$ cat src/rtl/sd_pkg.sv
// Shared SD command-line definitions: frame width, CRC7 polynomial,
// command indices and the responder state/response-type encodings.
package sd_pkg;

  localparam int unsigned SD_FRAME_W   = 48;
  localparam logic [6:0]  SD_CRC7_POLY = 7'h09;

  localparam logic [5:0] SD_CMD0  = 6'd0;
  localparam logic [5:0] SD_CMD8  = 6'd8;
  localparam logic [5:0] SD_CMD55 = 6'd55;

  typedef enum logic [2:0] {
    ST_IDLE,
    ST_RX,
    ST_CHECK,
    ST_NCR_WAIT,
    ST_TX
  } resp_state_t;

  typedef enum logic [1:0] {
    RESP_NONE,
    RESP_R1,
    RESP_R7
  } resp_type_t;

endpackage

$ cat src/rtl/sd_crc7.sv
// Serial CRC7 (x^7 + x^3 + 1, zero seed), MSB-first bit input.
module sd_crc7
  import sd_pkg::*;
(
  input  logic       clk,
  input  logic       rst,
  input  logic       clr,
  input  logic       en,
  input  logic       din,
  output logic [6:0] crc
);

  logic fb;
  assign fb = din ^ crc[6];

  always_ff @(posedge clk) begin
    if (rst || clr) begin
      crc <= '0;
    end else if (en) begin
      crc <= {crc[5:0], 1'b0} ^ (fb ? SD_CRC7_POLY : '0);
    end
  end

endmodule

$ cat src/rtl/sd_cmd_responder.sv
// Card-side SD CMD-line responder: receives 48-bit commands, answers with R1/R7.
// Build option: define SD_RESP_CRC_CHECK_EN to reject commands with a bad CRC7.
module sd_cmd_responder
  import sd_pkg::*;
#(
  parameter int unsigned NCR         = 2,
  parameter logic [31:0] CARD_STATUS = 32'h0000_0100,
  parameter logic [3:0]  VHS_ACCEPT  = 4'b0001
) (
  input  logic        CLK,
  input  logic        RST,
  input  logic        SD_CLK,
  input  logic        CMD_IN,
  output logic        CMD_OUT,
  output logic        CMD_OE,
  output logic        CMD_VALID,
  output logic [5:0]  CMD_IDX,
  output logic [31:0] CMD_ARG,
  output logic        CRC_ERR
);

  localparam logic [6:0] NCR_LAST = 7'(NCR - 1);

  logic [2:0]  sclk_sync;
  logic [2:0]  cmd_sync;
  logic        rise;
  logic        fall;
  logic        cmd_bit;

  resp_state_t state;
  logic [5:0]  bit_cnt;
  logic [45:0] sr;
  logic [6:0]  ncr_cnt;
  logic [5:0]  tx_cnt;
  logic [39:0] tx_hdr;

  logic        crc_clr;
  logic        crc_en;
  logic        crc_din;
  logic [6:0]  crc_out;
  logic        crc_bad;
  logic        tx_bit;
  resp_type_t  rtype;
  logic [39:0] hdr_next;

  assign cmd_bit = cmd_sync[2];

  always_ff @(posedge CLK) begin
    if (RST) begin
      sclk_sync <= '0;
      cmd_sync  <= '1;
      rise      <= 1'b0;
      fall      <= 1'b0;
    end else begin
      sclk_sync <= {sclk_sync[1:0], SD_CLK};
      cmd_sync  <= {cmd_sync[1:0], CMD_IN};
      rise      <= sclk_sync[1] & ~sclk_sync[2];
      fall      <= ~sclk_sync[1] & sclk_sync[2];
    end
  end

  sd_crc7 u_crc (
    .clk (CLK),
    .rst (RST),
    .clr (crc_clr),
    .en  (crc_en),
    .din (crc_din),
    .crc (crc_out)
  );

  // One generator: checks received bits in RX, builds the response CRC in TX.
  always_comb begin
    crc_clr = 1'b0;
    crc_en  = 1'b0;
    crc_din = cmd_bit;
    case (state)
      ST_IDLE, ST_CHECK: crc_clr = 1'b1;
      ST_RX:             crc_en  = rise && (bit_cnt < 6'd39);
      ST_NCR_WAIT: begin
        crc_en  = fall && (ncr_cnt == NCR_LAST);
        crc_din = tx_hdr[39];
      end
      ST_TX: begin
        crc_en  = fall && (tx_cnt < 6'd40);
        crc_din = tx_hdr[39];
      end
      default: ;
    endcase
  end

  always_comb begin
    if (tx_cnt < 6'd40) begin
      tx_bit = tx_hdr[39];
    end else if (tx_cnt < 6'd47) begin
      tx_bit = crc_out[3'(6'd46 - tx_cnt)];
    end else begin
      tx_bit = 1'b1;
    end
  end

`ifdef SD_RESP_CRC_CHECK_EN
  assign crc_bad = (crc_out != sr[7:1]);
`else
  assign crc_bad = 1'b0;
`endif

  always_comb begin
    rtype    = RESP_R1;
    hdr_next = {2'b00, sr[45:40], CARD_STATUS};
    if (sr[45:40] == SD_CMD0) begin
      rtype = RESP_NONE;
    end else if (sr[45:40] == SD_CMD8) begin
      rtype    = RESP_R7;
      hdr_next = {2'b00, SD_CMD8, 20'd0, VHS_ACCEPT, sr[15:8]};
    end
  end

  always_ff @(posedge CLK) begin
    if (RST) begin
      state     <= ST_IDLE;
      bit_cnt   <= '0;
      sr        <= '0;
      ncr_cnt   <= '0;
      tx_cnt    <= '0;
      tx_hdr    <= '0;
      CMD_OUT   <= 1'b1;
      CMD_OE    <= 1'b0;
      CMD_VALID <= 1'b0;
      CMD_IDX   <= '0;
      CMD_ARG   <= '0;
      CRC_ERR   <= 1'b0;
    end else begin
      CMD_VALID <= 1'b0;
      CRC_ERR   <= 1'b0;
      case (state)
        ST_IDLE: begin
          if (rise && !cmd_bit) begin
            bit_cnt <= '0;
            state   <= ST_RX;
          end
        end
        ST_RX: begin
          if (rise) begin
            sr      <= {sr[44:0], cmd_bit};
            bit_cnt <= bit_cnt + 6'd1;
            if (bit_cnt == 6'd0 && !cmd_bit) begin
              state <= ST_IDLE;
            end else if (bit_cnt == 6'd46) begin
              state <= ST_CHECK;
            end
          end
        end
        ST_CHECK: begin
          if (!sr[0]) begin
            state <= ST_IDLE;
          end else if (crc_bad) begin
            CRC_ERR <= 1'b1;
            state   <= ST_IDLE;
          end else begin
            CMD_VALID <= 1'b1;
            CMD_IDX   <= sr[45:40];
            CMD_ARG   <= sr[39:8];
            tx_hdr    <= hdr_next;
            ncr_cnt   <= '0;
            state     <= (rtype == RESP_NONE) ? ST_IDLE : ST_NCR_WAIT;
          end
        end
        ST_NCR_WAIT: begin
          if (fall) begin
            if (ncr_cnt == NCR_LAST) begin
              CMD_OE  <= 1'b1;
              CMD_OUT <= tx_hdr[39];
              tx_hdr  <= {tx_hdr[38:0], 1'b0};
              tx_cnt  <= 6'd1;
              state   <= ST_TX;
            end else begin
              ncr_cnt <= ncr_cnt + 7'd1;
            end
          end
        end
        ST_TX: begin
          if (fall) begin
            if (tx_cnt == 6'd48) begin
              CMD_OE  <= 1'b0;
              CMD_OUT <= 1'b1;
              tx_cnt  <= '0;
              state   <= ST_IDLE;
            end else begin
              CMD_OUT <= tx_bit;
              tx_cnt  <= tx_cnt + 6'd1;
              if (tx_cnt < 6'd40) begin
                tx_hdr <= {tx_hdr[38:0], 1'b0};
              end
            end
          end
        end
        default: state <= ST_IDLE;
      endcase
    end
  end

endmodule

$ cat config.mk
export PLATFORM = asap7
export DESIGN_NAME = sd_cmd_responder
export DESIGN_NICKNAME = d
export VERILOG_FILES = /design/src/rtl/sd_pkg.sv /design/src/rtl/sd_crc7.sv /design/src/rtl/sd_cmd_responder.sv
export SDC_FILE = /design/constraint.sdc
export NUM_CORES = 1
export LEC_CHECK = 0
export ABC_AREA = 1
export CAP_MARGIN = 30
export CORE_ASPECT_RATIO = 1.4
export CORE_MARGIN = 1
export CORE_UTILIZATION = 25
export CORNER = WC
export DETAILED_ROUTE_END_ITERATION = 8
export DONT_BUFFER_PORTS = 1
export PLACE_DENSITY_LB_ADDON = 0.12
export SKIP_LAST_GASP = 1
export SYNTH_ARGS = -nofsm -noshare
export SYNTH_HDL_FRONTEND = slang
export SYNTH_SLANG_ARGS = --single-unit
$ cat constraint.sdc
# times in ps, capacitances in fF
create_clock -name CLK -period 1206 [get_ports CLK]
set_clock_uncertainty 15 [all_clocks]
set_input_delay 241.2 -clock CLK [delete_from_list [all_inputs] [get_ports CLK]]
set_output_delay 241.2 -clock CLK [all_outputs]
set_load 0.5 [all_outputs]
$ cat asap7_excerpts/config.mk
# Some lines of asap7/config.mk
# The design's config.mk overrides what is set with ?=.
export DONT_USE_CELLS          = *x1p*_ASAP7* *xp*_ASAP7*
export DONT_USE_CELLS          += SDF* ICG*
export IO_PLACER_H             ?= M4
export IO_PLACER_V             ?= M5
export PLACE_DENSITY ?= 0.60
export MIN_ROUTING_LAYER       ?= M2
export MIN_CLK_ROUTING_LAYER   ?= M4
export MAX_ROUTING_LAYER       ?= M7
$ cat asap7_excerpts/tech.lef
# Some lines of asap7/lef/asap7_tech_1x_201209.lef
LAYER M1
  TYPE ROUTING ;
  DIRECTION VERTICAL ;
  PITCH 0.036 ;
  WIDTH 0.018 ;
END M1
LAYER M2
  TYPE ROUTING ;
  DIRECTION HORIZONTAL ;
  WIDTH 0.018 ;
  PITCH 0.045 0.036 ;
END M2
LAYER M3
  TYPE ROUTING ;
  DIRECTION VERTICAL ;
  PITCH 0.036 ;
  WIDTH 0.018 ;
END M3
LAYER M4
  TYPE ROUTING ;
  DIRECTION HORIZONTAL ;
  PITCH 0.048 ;
  WIDTH 0.024 ;
END M4
LAYER M5
  TYPE ROUTING ;
  DIRECTION VERTICAL ;
  PITCH 0.048 ;
  WIDTH 0.024 ;
END M5
LAYER M6
  TYPE ROUTING ;
  DIRECTION HORIZONTAL ;
  PITCH 0.064 ;
  WIDTH 0.032 ;
END M6
LAYER M7
  TYPE ROUTING ;
  DIRECTION VERTICAL ;
  PITCH 0.064 ;
  WIDTH 0.032 ;
  TYPE ROUTING ;
  DIRECTION VERTICAL ;
END M7
# Some lines of asap7/lef/asap7sc7p5t_28_R_1x_220121a.lef
SITE asap7sc7p5t
  CLASS CORE ;
  SIZE 0.054 BY 0.270 ;
END asap7sc7p5t
$ cat asap7_excerpts/setRC.tcl
# Some lines of asap7/setRC.tcl
# Resistance in kohm and capacitance in fF, per um of wire. Final timing uses extracted values instead.
set_layer_rc -layer M2 -resistance 4.62311E-02 -capacitance 1.84542E-01
set_layer_rc -layer M3 -resistance 3.63251E-02 -capacitance 1.53955E-01
set_layer_rc -layer M4 -resistance 2.03083E-02 -capacitance 1.89434E-01
set_layer_rc -layer M5 -resistance 1.93005E-02 -capacitance 1.71593E-01
set_layer_rc -layer M6 -resistance 1.18619E-02 -capacitance 1.76146E-01
set_layer_rc -layer M7 -resistance 1.25311E-02 -capacitance 1.47030E-01
set_wire_rc -signal -resistance 3.23151E-02 -capacitance 1.73323E-01
set_wire_rc -clock -resistance 5.13971E-02 -capacitance 1.44549E-01
$ cat asap7_excerpts/cells.lib
/* An excerpt, not the whole library; the values are those that the flow read. It holds, for a
   selection of cell families, the type with the most instances after synthesis of the first run. It
   also covers part of the worst setup path after synthesis of the first run. Some of that path's
   arcs have their delay table, in full. Of an arc's conditions, only those that set its delay on
   the path are kept. The other tables are samples, cut to their first index points. All files have
   the units and conditions of the first. Everything else is left out. */
/* asap7/lib/NLDM/asap7sc7p5t_AO_RVT_SS_nldm_211120.lib.gz */
library (asap7sc7p5t_AO_RVT_SS_nldm_211120) {
  delay_model : table_lookup;
  capacitive_load_unit (1,ff);
  leakage_power_unit : "1pW";
  time_unit : "1ps";
  voltage_unit : "1V";
  nom_temperature : 100;
  nom_voltage : 0.63;
  operating_conditions (PVT_0P63V_100C) {
    process : 1;
    temperature : 100;
    voltage : 0.63;
  }
  cell (AOI21x1_ASAP7_75t_R) {
    area : 0.11664;
    leakage_power () {
      value : 1808.77;
    }
    pin (Y) {
      direction : output;
      function : "(!A1 * !B) + (!A2 * !B)";
      max_capacitance : 23.04;
    }
    pin (A1) {
      direction : input;
      capacitance : 1.02945;
    }
    pin (A2) {
      direction : input;
      capacitance : 0.885352;
    }
    pin (B) {
      direction : input;
      capacitance : 1.06635;
    }
  }
}
/* asap7/lib/NLDM/asap7sc7p5t_INVBUF_RVT_SS_nldm_220122.lib.gz */
library (asap7sc7p5t_INVBUF_RVT_SS_nldm_211120) {
  lu_table_template (delay_template_7x7_x1) {
    variable_1 : input_net_transition;
    variable_2 : total_output_net_capacitance;
  }
  cell (INVx1_ASAP7_75t_R) {
    area : 0.04374;
    leakage_power () {
      value : 707.158;
    }
    pin (Y) {
      direction : output;
      function : "!A";
      max_capacitance : 46.08;
      timing () {
        related_pin : "A";
        timing_sense : negative_unate;
        timing_type : combinational;
        cell_rise (delay_template_7x7_x1) {
          index_1 ("5, 10, 20, 40, 80, 160, 320");
          index_2 ("0.72, 1.44, 2.88, 5.76, 11.52, 23.04, 46.08");
          values ( \
            "9.93603, 14.6233, 23.8787, 42.3144, 79.1168, 152.711, 299.817", \
            "11.7055, 16.4251, 25.6911, 44.1006, 80.8881, 154.471, 301.598", \
            "15.21, 20.0288, 29.3156, 47.7034, 84.4857, 158.116, 305.027", \
            "20.1677, 26.8262, 36.9058, 55.3468, 92.0173, 165.379, 312.396", \
            "26.7299, 36.0015, 49.924, 70.5385, 107.323, 180.453, 327.172", \
            "35.0102, 47.861, 67.3146, 96.2208, 137.845, 211.234, 357.597", \
            "45.5214, 63.2034, 89.6068, 130.32, 188.379, 272.288, 419.513" \
          );
        }
      }
    }
    pin (A) {
      direction : input;
      capacitance : 0.578766;
    }
  }
}
/* asap7/lib/NLDM/asap7sc7p5t_OA_RVT_SS_nldm_211120.lib.gz */
library (asap7sc7p5t_OA_RVT_SS_nldm_211120) {
  lu_table_template (delay_template_7x7_x1) {
    variable_1 : input_net_transition;
    variable_2 : total_output_net_capacitance;
  }
  cell (OA21x2_ASAP7_75t_R) {
    area : 0.10206;
    leakage_power () {
      value : 2495.68;
    }
    pin (Y) {
      direction : output;
      function : "(A1 * B) + (A2 * B)";
      max_capacitance : 92.16;
      timing () {
        related_pin : "B";
        timing_sense : positive_unate;
        timing_type : combinational;
        when : "(A1 * !A2)";
        cell_rise (delay_template_7x7_x1) {
          index_1 ("5, 10, 20, 40, 80, 160, 320");
          index_2 ("1.44, 2.88, 5.76, 11.52, 23.04, 46.08, 92.16");
          values ( \
            "31.3748, 37.1879, 47.3201, 66.2706, 103.404, 177.302, 324.842", \
            "32.7354, 38.5181, 48.6489, 67.6206, 104.745, 178.646, 326.18", \
            "35.238, 41.0318, 51.1656, 70.1338, 107.277, 181.18, 328.713", \
            "40.1875, 45.9779, 56.11, 75.0625, 112.223, 186.125, 333.661", \
            "48.4416, 54.4008, 64.7197, 83.7389, 120.904, 194.813, 342.381", \
            "60.4605, 66.692, 77.1917, 96.3661, 133.995, 207.638, 355.171", \
            "77.876, 84.6309, 95.6108, 115.022, 152.373, 226.569, 374.313" \
          );
        }
      }
    }
    pin (A1) {
      direction : input;
      capacitance : 0.513005;
    }
    pin (A2) {
      direction : input;
      capacitance : 0.542924;
    }
    pin (B) {
      direction : input;
      capacitance : 0.531608;
    }
  }
}
/* asap7/lib/NLDM/asap7sc7p5t_SEQ_RVT_SS_nldm_220123.lib */
library (asap7sc7p5t_SEQ_RVT_SS_nldm_220123) {
  power_lut_template (passive_power_template_7x1) {
    variable_1 : input_transition_time;
  }
  cell (DFFHQNx1_ASAP7_75t_R) {
    area : 0.2916;
    leakage_power () {
      value : 3148.24;
    }
    pin (QN) {
      direction : output;
      function : "IQN";
      max_capacitance : 46.08;
    }
    pin (CLK) {
      direction : input;
      capacitance : 0.446638;
      internal_power () {
        when : "(!D * !QN)";
        fall_power (passive_power_template_7x1) {
          index_1 ("5, 10");
          values ( \
            "0.451302, 0.449199" \
          );
        }
      }
    }
    pin (D) {
      direction : input;
      capacitance : 0.524726;
    }
    ff (IQN,IQNN) {
      clocked_on : "CLK";
      next_state : "!D";
    }
  }
}
/* asap7/lib/NLDM/asap7sc7p5t_SIMPLE_RVT_SS_nldm_211120.lib.gz */
library (asap7sc7p5t_SIMPLE_RVT_SS_nldm_211120) {
  lu_table_template (delay_template_7x7_x1) {
    variable_1 : input_net_transition;
    variable_2 : total_output_net_capacitance;
  }
  cell (NOR2x1_ASAP7_75t_R) {
    area : 0.08748;
    pin (Y) {
      direction : output;
      function : "(!A * !B)";
      max_capacitance : 46.08;
      timing () {
        related_pin : "B";
        timing_sense : negative_unate;
        timing_type : combinational;
        cell_rise (delay_template_7x7_x1) {
          index_1 ("5, 10, 20, 40, 80, 160, 320");
          index_2 ("0.72, 1.44, 2.88, 5.76, 11.52, 23.04, 46.08");
          values ( \
            "12.1889, 16.9342, 26.1668, 44.5129, 81.1016, 154.208, 300.317", \
            "13.4956, 18.2622, 27.5688, 45.9378, 82.7083, 155.675, 301.895", \
            "16.5138, 21.2471, 30.6211, 48.9933, 85.4895, 158.619, 304.702", \
            "20.4932, 26.8619, 36.9603, 55.316, 91.9271, 164.929, 310.919", \
            "25.4163, 33.7926, 47.462, 68.3238, 104.858, 177.894, 323.032", \
            "30.898, 42.3245, 60.5409, 88.2329, 130.883, 203.894, 349.498", \
            "36.5327, 51.5052, 75.9461, 112.316, 169.817, 256.109, 400.973" \
          );
        }
      }
    }
    pin (A) {
      direction : input;
      capacitance : 0.940205;
    }
    pin (B) {
      direction : input;
      capacitance : 0.955654;
    }
  }
}
== After elaboration in Yosys (flattened, before gate mapping) ==
Cells that the tools add are included.
Widths: inputs -> output; s select.
Word-level totals
  register bits: 164
  latch bits: 0
  bits in writable memories: 0
  bits in read-only memories: 0
  input port bits: 4
  output and inout bits: 42
  memories kept: 0
Cells by class
  $add $sub $neg: 4
  $mul: 0
  divide/modulo/power cells: 0
  magnitude comparators: 4
  equal/unequal tests: 19
  shift-type cells: 0
  muxes and demuxes: 53
  bitwise logic cells: 7
  reductions and logical operators: 26
Operators by type and width (number)
  $mux 40: 6
  $pmux 40 s3: 1
  $mux 38: 2
  $mux 6: 6
  $mux 3: 8
  $pmux 6 s2: 2
  $mux 7: 3
  $ne 2x2->1 const B: 10
  $lt 6x6->1 const B: 3
  $pmux 3 s5: 1
  $mux 1: 14
  $pmux 7 s2: 1
  $reduce_and 7->1: 2
  $add 6x1->6 const B: 2
  $eq 6x6->1 const B: 2
  $logic_not 6->1: 2
  $mux 2: 4
  $reduce_and 4->1: 2
  $add 7x1->7 const B: 1
  $eq 7x1->1 const B: 1
  $xor 7x7->7: 1
  $eq 3x2->1 const B: 2
  $eq 6x4->1 const B: 1
  $reduce_bool 2->1: 3
  other kinds (22): 33

== Logic depth before layout (Yosys ltp) ==
Gate-level depths: netlist of the first run.
  depth in word-level cells: 8
  mapped depth: 10

== Cells and area by module ==
Synthesis of the first run repeated with hierarchy kept, for this count alone.
Unflattened totals
  cell total of the unflattened synthesis: 868
  area total of the unflattened synthesis: 114.657 µm²
By module, submodules not included
  sd_cmd_responder: instances 1, cells each 833, area each 109.831 µm², sequential area each 45.781 µm²
  sd_crc7: instances 1, cells each 35, area each 4.826 µm², sequential area each 2.041 µm²

== Worst setup path before layout of the first run ==
No wires, ideal clock.
  kind: in2reg
  from: input port RST
  to: register u_crc.crc[4]
  setup time: 29.2 ps
  data arrival time: 495.7 ps
  path slack: 666.1 ps
  stages on the path: 7
  buffers on the path: 2
  path through: BUFx2 > INVx1 > OA21x2 > BUFx2 > INVx1 > AO21x1 > NOR2x1
On the way
  cells in the longest elaborated chain, start to end: 1
RTL lines
  from (decl): RTL line sd_cmd_responder.sv:11  | input logic RST,
  $logic_or 1x1->1: RTL line sd_crc7.sv:17  | if (rst || clr) begin
  to (signal assigned): RTL line sd_crc7.sv:20  | crc <= {crc[5:0], 1'b0} ^ (fb ? SD_CRC7_POLY : '0);
  to (decl): RTL line sd_crc7.sv:10  | output logic [6:0] crc
Every way passes these cells.
A chain may end at the register's enable or synchronous reset.

== Worst setup path in the final report of the first run ==
  from: register state[1]
  to: register tx_hdr[29]
On the way
  cells in the longest elaborated chain, start to end: 3
  elaborated cells on any way between the ends: 12
  those cells by class: 9 x eq/ne; 1 x mux; 2 x reduce/logical
RTL lines
  from (decl): RTL line sd_cmd_responder.sv:30  | resp_state_t state;
  from (signal assigned): RTL line sd_cmd_responder.sv:165  | state <= (rtype == RESP_NONE) ? ST_IDLE : ST_NCR_WAIT;
  $eq 3x3->1 / $eq 3x2->1 (equally long branches): RTL line sd_cmd_responder.sv:135  | case (state)
  $ne 2x2->1 (no source line) / $reduce_bool 3->1 (equally long branches)
  $reduce_and 7->1 (no source line)
  to (signal assigned): RTL line sd_cmd_responder.sv:163  | tx_hdr <= hdr_next;
  to (signal assigned): RTL line sd_cmd_responder.sv:173  | tx_hdr <= {tx_hdr[38:0], 1'b0};
  to (signal assigned): RTL line sd_cmd_responder.sv:192  | tx_hdr <= {tx_hdr[38:0], 1'b0};
  to (decl): RTL line sd_cmd_responder.sv:35  | logic [39:0] tx_hdr;
Parallel ways exist; a longest one is shown, timed or not.

== Cells and area after synthesis of the first run, for the excerpt's cell types ==
Cells by type
  DFFHQNx1: number 164, total area 47.822 µm²
  INVx1: number 125, total area 5.468 µm²
  OA21x2: number 97, total area 9.900 µm²
  AOI21x1: number 78, total area 9.098 µm²
  NOR2x1: number 29, total area 2.537 µm²
  types not in the excerpt (24): number 353, total area 36.260 µm²
  total: number 846, total area 111.085 µm²

== Cell delays on the worst setup path before layout of the first run ==
No wires, ideal clock.
Launch
  kind: in2reg
  arrival at the input port: 241.2 ps
Arc by arc
  BUFx2: arc A -> Y, transitions fall -> fall, input transition 0.0 ps, output load 6.13 fF, arc delay 39.5 ps
  INVx1: arc A -> Y, transitions fall -> rise, input transition 37.3 ps, output load 4.41 fF, arc delay 45.7 ps
  OA21x2: arc B -> Y, transitions rise -> rise, input transition 68.8 ps, output load 0.51 fF, arc delay 42.3 ps
  BUFx2: arc A -> Y, transitions rise -> rise, input transition 14.2 ps, output load 5.25 fF, arc delay 41.0 ps
  INVx1: arc A -> Y, transitions rise -> fall, input transition 42.7 ps, output load 2.66 fF, arc delay 31.4 ps
  AO21x1: arc B -> Y, transitions fall -> fall, input transition 35.2 ps, output load 0.95 fF, arc delay 40.0 ps
  NOR2x1: arc B -> Y, transitions fall -> rise, input transition 18.0 ps, output load 0.52 fF, arc delay 14.6 ps
At the end point
  data arrival time: 495.7 ps
  data required time: 1161.8 ps
  path slack: 666.1 ps

==> metrics.csv, run 1 <==
metric,value,unit
hold_viol_final,0,
insertion_delay,117,ps
crit_family,simple AND/OR/NAND/NOR gates,
drt-total-wl,2190,um
critPathMaxStageDelay,140,ps
vias,6579,
fp.dieW,19.8,um
crit_chain,NAND2x1 > NOR2x2 > AND2x2 > NOR2x2 > BUFx2 > AO21x1 > AOI21x1,
diodes,0,
die_area,534,sq um
postCtsSetupRepairBufs,0,
end_kind,flip-flop,
cp.buffers_inverters,1,
synth-seq-cells,164,
rows,92,
fillers,1895,
holdBufCountCts,0,
initial_core_util,25.2,%
critPathMaxFanout,33,
core,441,sq um
fmax,1390,MHz
post_synth.cell_area_avg,0.131,sq um
setup-violations-final,0,
drt_iter0_markers,70,
htreeDepth,4,
layout_commonest_cell,DFFHQNx1,
final_cell_area,121,sq um
grt_pass1_vias,6280,
place.gp.congestion,0.518,
hpwlAfterDp,1390,um
critPathLaunchType,flip-flop,
wl_m4,105,um
wirelength_m2,905,um
critPathArrivalTime,790,ps
die_y,26.9,um
syn2layout_area_growth,9.12,%
nets,818,
first_pass_iters,4,
regArea,47.8,sq um
tightest_slew,262,ps
wl_per_cell,2.16,um
hp-class,reg2reg,
p_leak,1480,nW
synthDistinctLibCells,29,
ctsLongestPathBuffers,2,
multi_input_area,52.7,sq um
final_cell_mix,"DFFHQNx1 (164), INVx1 (123), OA21x2 (97)",
final_util,27.5,%
power,0.288,mW
layout-drive-gt1-share,20.6,%
slew_viol_final,0,
ctsResizeCount,0,
grt_overflow,0,
ys_seq_area_share,43.1,%
cpMostUsedCell,NOR2x2,
power.density,2370,nW/um^2
fin_cells,1011,
ios,46,
grt_max_degree,65,
critPathKind,reg2reg,
cts-root-buf,BUFx8,
drcViolationCount,0,
viasPerCell,6.51,
track_usage,5.11,%
fin_crit,721,ps
maxCapViolCount,0,
dr_wl_m3,1130,um
syn_area,111,sq um
rsz0062_at_grt,false,
numCtsBuffers,17,
vdd_drop_max,0.000939,V
grt_pass1_wl,3410,um
tritoncts,built,
slew-limit-headroom,18.1,%
placed_cells,979,
antenna_left,0,
syn_inst,846,
yosys_warnings,1,
cp_slowest_cell,NOR2x2,
crit_required,1276,ps
outcome,"complete, no violations",
placed_cell_area,112,sq um
port_buffers,0,
clock_sinks,164,
syn_nets,850,
clkTransAtPathRegs,21,ps
tns,0,ps
finalCritPeriodShare,59.7,%
[per-layer routing]
metal | vias up | GRT usage [%] | share of wire (%)
M1 | 2732 | - | -
M2 | 3638 | 10.9 | 41
M3 | 164 | 10.6 | 51
M4 | 45 | 1.57 | 4.8
M5 | 0 | 1.78 | 2.2
M6 | 0 | 0 | 0
M7 | - | 0 | 0
[synth_stat cells (all sizes together)]
cell type | instances | area (sq um)
DFFHQN | 164 | 47.8
TIELO | 1 | 0.0437
OR2 | 6 | 0.525
INV | 129 | 5.77
AND4 | 2 | 0.204
AND3 | 11 | 0.962
OR3 | 32 | 2.80
OAI21 | 37 | 4.32
OA21 | 97 | 9.90
XOR2 | 3 | 0.481
NOR3 | 5 | 0.933
AND2 | 11 | 0.962
NAND2 | 49 | 4.40
NAND3 | 27 | 4.33
AOI21 | 78 | 9.10
BUF | 59 | 4.74
AO22 | 40 | 5.25
OA211 | 2 | 0.233
AOI22 | 1 | 0.146
AO21 | 61 | 5.34
NOR2 | 31 | 2.83
[flip-flops by register name, summed over array words and instances (netlist names)]
| name | cells |
|---|---|
| ncr_cnt | 7 |
| state | 3 |
| cmd_sync | 3 |
| CMD_OE | 1 |
| tx_cnt | 6 |
| CMD_VALID | 1 |
| u_crc.crc | 7 |
| sr | 46 |
| tx_hdr | 40 |
| bit_cnt | 6 |
| CMD_OUT | 1 |
| fall | 1 |
| rise | 1 |
| CMD_ARG | 32 |
| sclk_sync | 3 |
| CMD_IDX | 6 |
[logic make-up after synthesis]
logic type	synth area share, %
XOR/XNOR	0.433
other	0.0394
AO/OA/AOI/OAI	30.9
AND/OR/NAND/NOR	16.2
buffers and inverters	9.46
flip-flops	43.1
[cell type report]
class	count	area share (%)
tie cells	1	0.0361
clock inverters	12	2.32
clock buffers	20	5.00
flip-flops and latches	164	39.5
repair buffers	8	0.493
multi-input cells	493	43.5
inverters	129	4.79
well taps	184	4.43
[where the power goes]
group | switching, mW | internal [mW]
Sequential | 0.000167 | 0.127
Combinational | 0.00204 | 0.00218
Clock | 0.0636 | 0.0910
Total | 0.0658 | 0.221
[through the flow]
stage | hold slack, ps | worst slack, ps
after global placement | 56.1 | 497
after global routing | 54.3 | 451
after CTS | 53.5 | 482
after floorplan | 52.4 | 666
final | 51.8 | 485
after detailed placement | 56.0 | 487
[path summary, 6_finish.rpt]
| kind | from | to | slack, ps | cells past startpoint |
|---|---|---|---|---|
| setup / recovery | state[1] | tx_hdr[29] | 485 | 7 |
| hold / removal | cmd_sync[1] | cmd_sync[2] | 52 | 1 |
| setup reg to reg | state[1] | tx_hdr[29] | 485 | 7 |
| hold reg to reg | cmd_sync[1] | cmd_sync[2] | 52 | 1 |
Note: power is estimated with default switching activity, not from simulation.
==> run 2, diff against run 1 <==
- clock period: 1206 -> 630 ps (I/O delays scaled with it)
==> metrics.csv, run 2 (synthesis gave the netlist of run 1 again) <==
metric,value,unit,change
maxCapViolCount,0,,unchanged
viasPerCell,6.57,,was 6.51
ctsLongestPathBuffers,2,,unchanged
final_cell_mix,"DFFHQNx1 (164), INVx1 (123), OA21x2 (97)",,unchanged
vias,6712,,was 6579
power.density,4510,nW/um^2,was 2370 nW/um^2
final_util,27.6,%,was 27.5%
hold_viol_final,0,,unchanged
track_usage,5.20,%,was 5.11%
fillers,1914,,was 1895
fp.dieW,19.8,um,unchanged
postCtsSetupRepairBufs,0,,unchanged
p_leak,1510,nW,was 1480 nW
largest_reg_flops,46,,unchanged
fin_crit,555,ps,was 721 ps
fmax,1800,MHz,was 1390 MHz
wl_per_cell,2.16,um,about the same
placed_cell_area,113,sq um,was 112 sq um
drt-total-wl,2210,um,was 2190 um
grt_pass1_wl,3490,um,was 3410 um
critPathMaxFanout,42,,was 33
antenna_left,0,,unchanged
clock_sinks,164,,unchanged
critPathKind,reg2reg,,unchanged
drt_iter0_markers,99,,was 70
p_clk_share,53.8,%,about the same
worst_slack,75.0,ps,was 485 ps
port_buffers,0,,unchanged
place.gp.congestion,0.518,,about the same
grt_overflow,0,,unchanged
dpl_worst_slack,80.1,ps,was 487 ps
setup-violations-final,0,,unchanged
hold_end,ncr_cnt[0],,was cmd_sync[2]
hpwlAfterDp,1400,um,was 1390 um
internal_power,0.428,mW,was 0.221 mW
outcome,"complete, no violations",,unchanged
tritoncts,built,,unchanged
min-delay-start,RST,,was cmd_sync[1]
grt_max_degree,58,,was 65
numCtsBuffers,17,,unchanged
first_pass_iters,4,,unchanged
power_frac_seq,44.5,%,about the same
grt_pass1_vias,6360,,was 6280
reg2reg_slack,75,ps,was 485 ps
hp-class,in2reg,,was reg2reg
finalCritPeriodShare,88.1,%,was 59.7%
tns,0,ps,unchanged
ctsResizeCount,0,,unchanged
worstReg2RegStart,state[0],,was state[1]
initial_core_util,25.2,%,unchanged
critPathLaunchType,flip-flop,,unchanged
wirelength_m2,957,um,was 905 um
layout-drive-gt1-share,21.5,%,was 20.6%
hold_ws,8.27,ps,was 51.8 ps
diodes,0,,unchanged
cts-root-buf,BUFx8,,unchanged
clkTransAtPathRegs,21,ps,about the same
dr_wl_m3,1100,um,was 1130 um
critPathArrivalTime,632,ps,was 790 ps
r2r_end,sr[18],,was tx_hdr[29]
die_y,26.9,um,unchanged
vdd_drop_max,0.00193,V,was 0.000939 V
holdBufCountCts,3,,was 0
tightest_slew,201,ps,was 262 ps
wl_m4,107,um,was 105 um
p_switching,0.121,mW,was 0.0658 mW
insertion_delay,117,ps,about the same
htreeDepth,4,,unchanged
largestRegisters,"sr (46), tx_hdr (40), CMD_ARG (32)",,unchanged
rsz0062_at_grt,false,,unchanged
switching_share,22.0,%,was 22.9%
slew-limit-headroom,37.2,%,was 18.1%
syn2layout_area_growth,9.71,%,was 9.12%
core,441,sq um,unchanged
holdPathStages,2,,was 1
crit_required,707,ps,was 1276 ps
ios,46,,unchanged
end_kind,flip-flop,,unchanged
power_frac_comb,1.8,%,about the same
layout_commonest_cell,DFFHQNx1,,unchanged
die_area,534,sq um,unchanged
rows,92,,unchanged
regMostFlops,sr,,unchanged
slew_viol_final,0,,unchanged
nets,828,,was 818
drcViolationCount,0,,unchanged
reg2reg_depth,7,,unchanged
final_cell_area,122,sq um,was 121 sq um
run 2: cell types whose count changed in the layout (fill, tap and decap cells not counted), sizes merged:
cell     before  now
BUF          28   39
CKINVDC       7    5
INV         134  135
run 2: metal layers:
metal / share of wire, % / vias to the layer above / global-route usage (%)
M1: - / 2752 / -
M2: 43 / 3744 / 11.8
M3: 50 / 173 / 10.3
M4: 4.9 / 43 / 1.76
M5: 2.1 / 0 / 1.54
M6: 0 / 0 / 0
M7: 0 / - / 0
run 2: worst max-delay path, cell delays in order (launching register included):
cell	delay (ps)
DFFHQNx1	130
INVx3	49
NAND3x1	51
INVx1	36
NAND2x1	61
BUFx5	91
OA21x2	54
OA21x2	31
run 2: per-stage QoR:
| step | power, mW | cells |
|---|---|---|
| 6_report | 0.550 | 1021 |
| 5_1_grt | 0.565 | 1021 |
| 4_1_cts | 0.557 | 1020 |
| 3_5_place_dp | 0.262 | 985 |
| 3_3_place_gp | 0.262 | 985 |
| 2_1_floorplan | 0.263 | 846 |
run 2: worst max-delay path by stage:
stage               startpoint  endpoint  slack (ps)  cells past startpoint
floorplan             state[0]    sr[45]         184                      9
global placement      state[0]    sr[21]          89                      7
detailed placement    state[0]    sr[22]          80                      7
CTS                   state[0]    sr[10]          74                      7
global route          state[0]    sr[15]          47                      7
finish                state[0]    sr[18]          75                      7
run 2: area by class of cell:
cell class                      count  area [sq um]  area share [%]
Clock buffer                       21          6.33            5.19
Clock inverter                     11          2.19            1.79
Inverter                          129          5.80            4.76
Multi-Input combinational cell    493          52.7            43.2
Sequential cell                   164          47.8            39.2
Tap cell                          184          5.37            4.40
Tie cell                            1        0.0437          0.0359
Timing Repair Buffer               18          1.62            1.33
run 2: power groups by stage:
stage / combinational [mW] / sequential, mW / clock [mW]
2_1_floorplan: 0.0109 / 0.252 / 0
3_3_place_gp: 0.00906 / 0.252 / 0
3_5_place_dp: 0.00915 / 0.252 / 0
4_1_cts: 0.00989 / 0.245 / 0.302
5_1_grt: 0.0103 / 0.244 / 0.311
6_report: 0.00969 / 0.245 / 0.296
==> run 3, diff against run 2 <==
- SYNTH_HIERARCHICAL: unset -> 1
- SYNTH_MINIMUM_KEEP_SIZE: unset -> 0
==> metrics.csv, run 3 <==
metric,value,unit,change
synth_xor_area_share,0.585,%,was 0.433%
finalCritPeriodShare,87.9,%,was 88.1%
syn_area,115,sq um,was 111 sq um
port_buffers,0,,unchanged
placed_cells,1015,,was 985
synth_comb_area_leader,compound AO/OA/AOI/OAI gates,,unchanged
synth_compound_area_share,26.7,%,was 30.9%
end_kind,flip-flop,,unchanged
yosys_warnings,33,,was 1
synth-seq-cells,164,,unchanged
grt_pass1_vias,6475,,was 6360
slew-limit-headroom,29.5,%,was 37.2%
synthDistinctLibCells,36,,was 29
fmax,1800,MHz,about the same
yosysMostFrequentCell,DFFHQNx1,,unchanged
vias,6571,,was 6712
ios,46,,unchanged
synth_top_area_cell,DFFHQNx1,,unchanged
fp.dieW,20.1,um,was 19.8 um
nets,856,,was 828
hpwlAfterDp,1460,um,was 1400 um
synthFlopType,DFFHQNx1,,unchanged
power_frac_comb,2.0,%,was 1.8%
syn_inst,868,,was 846
p_clk_share,53.8,%,about the same
tritoncts,built,,unchanged
wl_per_cell,2.12,um,was 2.16 um
clkTransAtPathRegs,21,ps,about the same
final_util,27.8,%,was 27.6%
largest_reg_flops,46,,unchanged
numCtsBuffers,17,,unchanged
syn_nets,872,,was 850
synth-simple-area-share,20.9,%,was 16.2%
power_frac_seq,44.2,%,was 44.5%
grt_overflow,0,,unchanged
power.density,4390,nW/um^2,was 4510 nW/um^2
synth_async_sr_flop_share,0,%,unchanged
drt_iter0_markers,85,,was 99
p_switching,0.133,mW,was 0.121 mW
grt_max_degree,61,,was 58
antenna_left,0,,unchanged
synth_area_leaders,"DFFHQNx1 (42%), OA21x2 (8.5%), OAI21x1 (5.5%)",,"was DFFHQNx1 (43%), OA21x2 (8.9%), AOI21x1 (8.2%)"
hold_viol_final,0,,unchanged
insertion_delay,116,ps,was 117 ps
regMostFlops,sr,,unchanged
diodes,0,,unchanged
outcome,"complete, no violations",,unchanged
ctsLongestPathBuffers,2,,unchanged
track_usage,5.16,%,was 5.20%
critPathMaxFanout,24,,was 42
netlist_top_cells_count,"DFFHQNx1 (164), INVx1 (125), OA21x2 (95)",,"was DFFHQNx1 (164), INVx1 (125), OA21x2 (97)"
die_y,27.3,um,was 26.9 um
fillers,1984,,was 1914
maxCapViolCount,0,,unchanged
synth_top_area_share,41.7,%,was 43.1%
final_cell_mix,"DFFHQNx1 (164), INVx1 (123), OA21x2 (95)",,"was DFFHQNx1 (164), INVx1 (123), OA21x2 (97)"
hp-class,in2reg,,unchanged
synth_fa_ha_area_share,0,%,unchanged
tightest_slew,226,ps,was 201 ps
grt_pass1_wl,3510,um,was 3490 um
die_area,549,sq um,was 534 sq um
tns,0,ps,unchanged
internal_power,0.418,mW,was 0.428 mW
vdd_drop_max,0.00210,V,was 0.00193 V
post_synth.cell_area_avg,0.132,sq um,was 0.131 sq um
critPathArrivalTime,626,ps,was 632 ps
reg2reg_slack,76,ps,was 75 ps
largestRegisters,"sr (46), tx_hdr (40), CMD_ARG (32)",,unchanged
layout-drive-gt1-share,27.2,%,was 21.5%
viasPerCell,6.25,,was 6.57
slew_viol_final,0,,unchanged
fin_cells,1051,,was 1021
rsz0062_at_grt,false,,unchanged
place.gp.congestion,0.527,,was 0.518
rows,93,,was 92
first_pass_iters,4,,unchanged
drt-total-wl,2230,um,was 2210 um
cts-root-buf,BUFx8,,unchanged
switching_share,24.1,%,was 22.0%
initial_core_util,25.3,%,was 25.2%
critPathKind,reg2reg,,unchanged
p_leak,1650,nW,was 1510 nW
crit_required,702,ps,was 707 ps
fin_crit,554,ps,was 555 ps
htreeDepth,4,,unchanged
syn2layout_area_growth,9.82,%,was 9.71%
clock_sinks,164,,unchanged
layout_commonest_cell,DFFHQNx1,,unchanged
setup-violations-final,0,,unchanged
critPathLaunchType,flip-flop,,unchanged
ys_seq_area_share,41.7,%,was 43.1%
core,453,sq um,was 441 sq um
drcViolationCount,0,,unchanged
## run 3: changes by cell type in the layout (fill, tap and decap cells not counted), sizes merged, moves of 4 or more
cell and change:
AND2 +40, AO21 -26, AOI21 -30, CKINVDC +4
INV +7, NAND2 +15, NAND3 -4, NOR2 +41
OAI21 +17, OR2 -4, OR3 -30
## run 3: layout make-up
| type | instances | area [sq um] | area share (%) |
|---|---|---|---|
| multi-input combinational | 510 | 55.2 | 43.9 |
| sequential | 164 | 47.8 | 38.0 |
| inverter | 138 | 6.36 | 5.05 |
| clock buffer | 19 | 5.86 | 4.65 |
| tap | 186 | 5.42 | 4.31 |
| clock inverter | 13 | 3.41 | 2.71 |
| timing repair buffer | 20 | 1.75 | 1.39 |
| tie | 1 | 0.0437 | 0.0347 |
## run 3: stage by stage
stage / setup slack (ps) / hold slack, ps / total power [mW] / instance area, sq um
floorplan: 144 / 52.4 / 0.263 / 115
finish: 76.0 / 12.0 / 0.553 / 126
CTS: 71.9 / 1.02 / 0.560 / 126
global placement: 81.1 / 52.4 / 0.262 / 116
global route: 52.2 / 8.60 / 0.568 / 126
detailed placement: 75.3 / 52.9 / 0.262 / 116
## run 3: final timing paths
check | startpoint | end | depth (start not counted)
max | state[0] | tx_hdr[32] | 8
min | RST | bit_cnt[1] | 2
max reg2reg | state[0] | tx_hdr[32] | 8
min reg2reg | cmd_sync[0] | cmd_sync[1] | 1
## run 3: timing repair
| item | 4_1_cts | 5_1_grt |
|---|---|---|
| hold endpoints to repair | 21 | 1 |
| hold buffers | 3 | 1 |
| setup buffers | 0 | 0 |
| resized for setup | 0 | 0 |
## run 3: critical path: stages (launching register included)
cell and delay (ps):
DFFHQNx1 125, NAND3x2 79, BUFx2 76, AOI21x1 44, NOR2x2 28, NAND2x2 17
BUFx3 65, AND2x2 53, NOR2x1 18
## run 3: metal layers
metal	routed length (um)	up-vias	global-route usage [%]	share of wire, %
M1	-	2744	-	-
M2	925	3660	10.7	42
M3	1180	138	11.5	53
M4	74	29	1.27	3.3
M5	46	0	1.47	2.1
M6	0	0	0	0
M7	0	-	0	0
## run 3: cells by family after synthesis
group                  count (synthesis)
other                                  1
AND/OR/NAND/NOR                      230
flip-flops                           164
buffers and inverters                193
AO/OA/AOI/OAI                        276
XOR/XNOR                               4
## run 3: power by group through the flow
stage	clock, mW	combinational [mW]	sequential, mW
floorplan	0	0.0105	0.252
global placement	0	0.00989	0.252
detailed placement	0	0.00986	0.252
CTS	0.305	0.0112	0.244
global route	0.312	0.0118	0.244
finish	0.298	0.0110	0.244
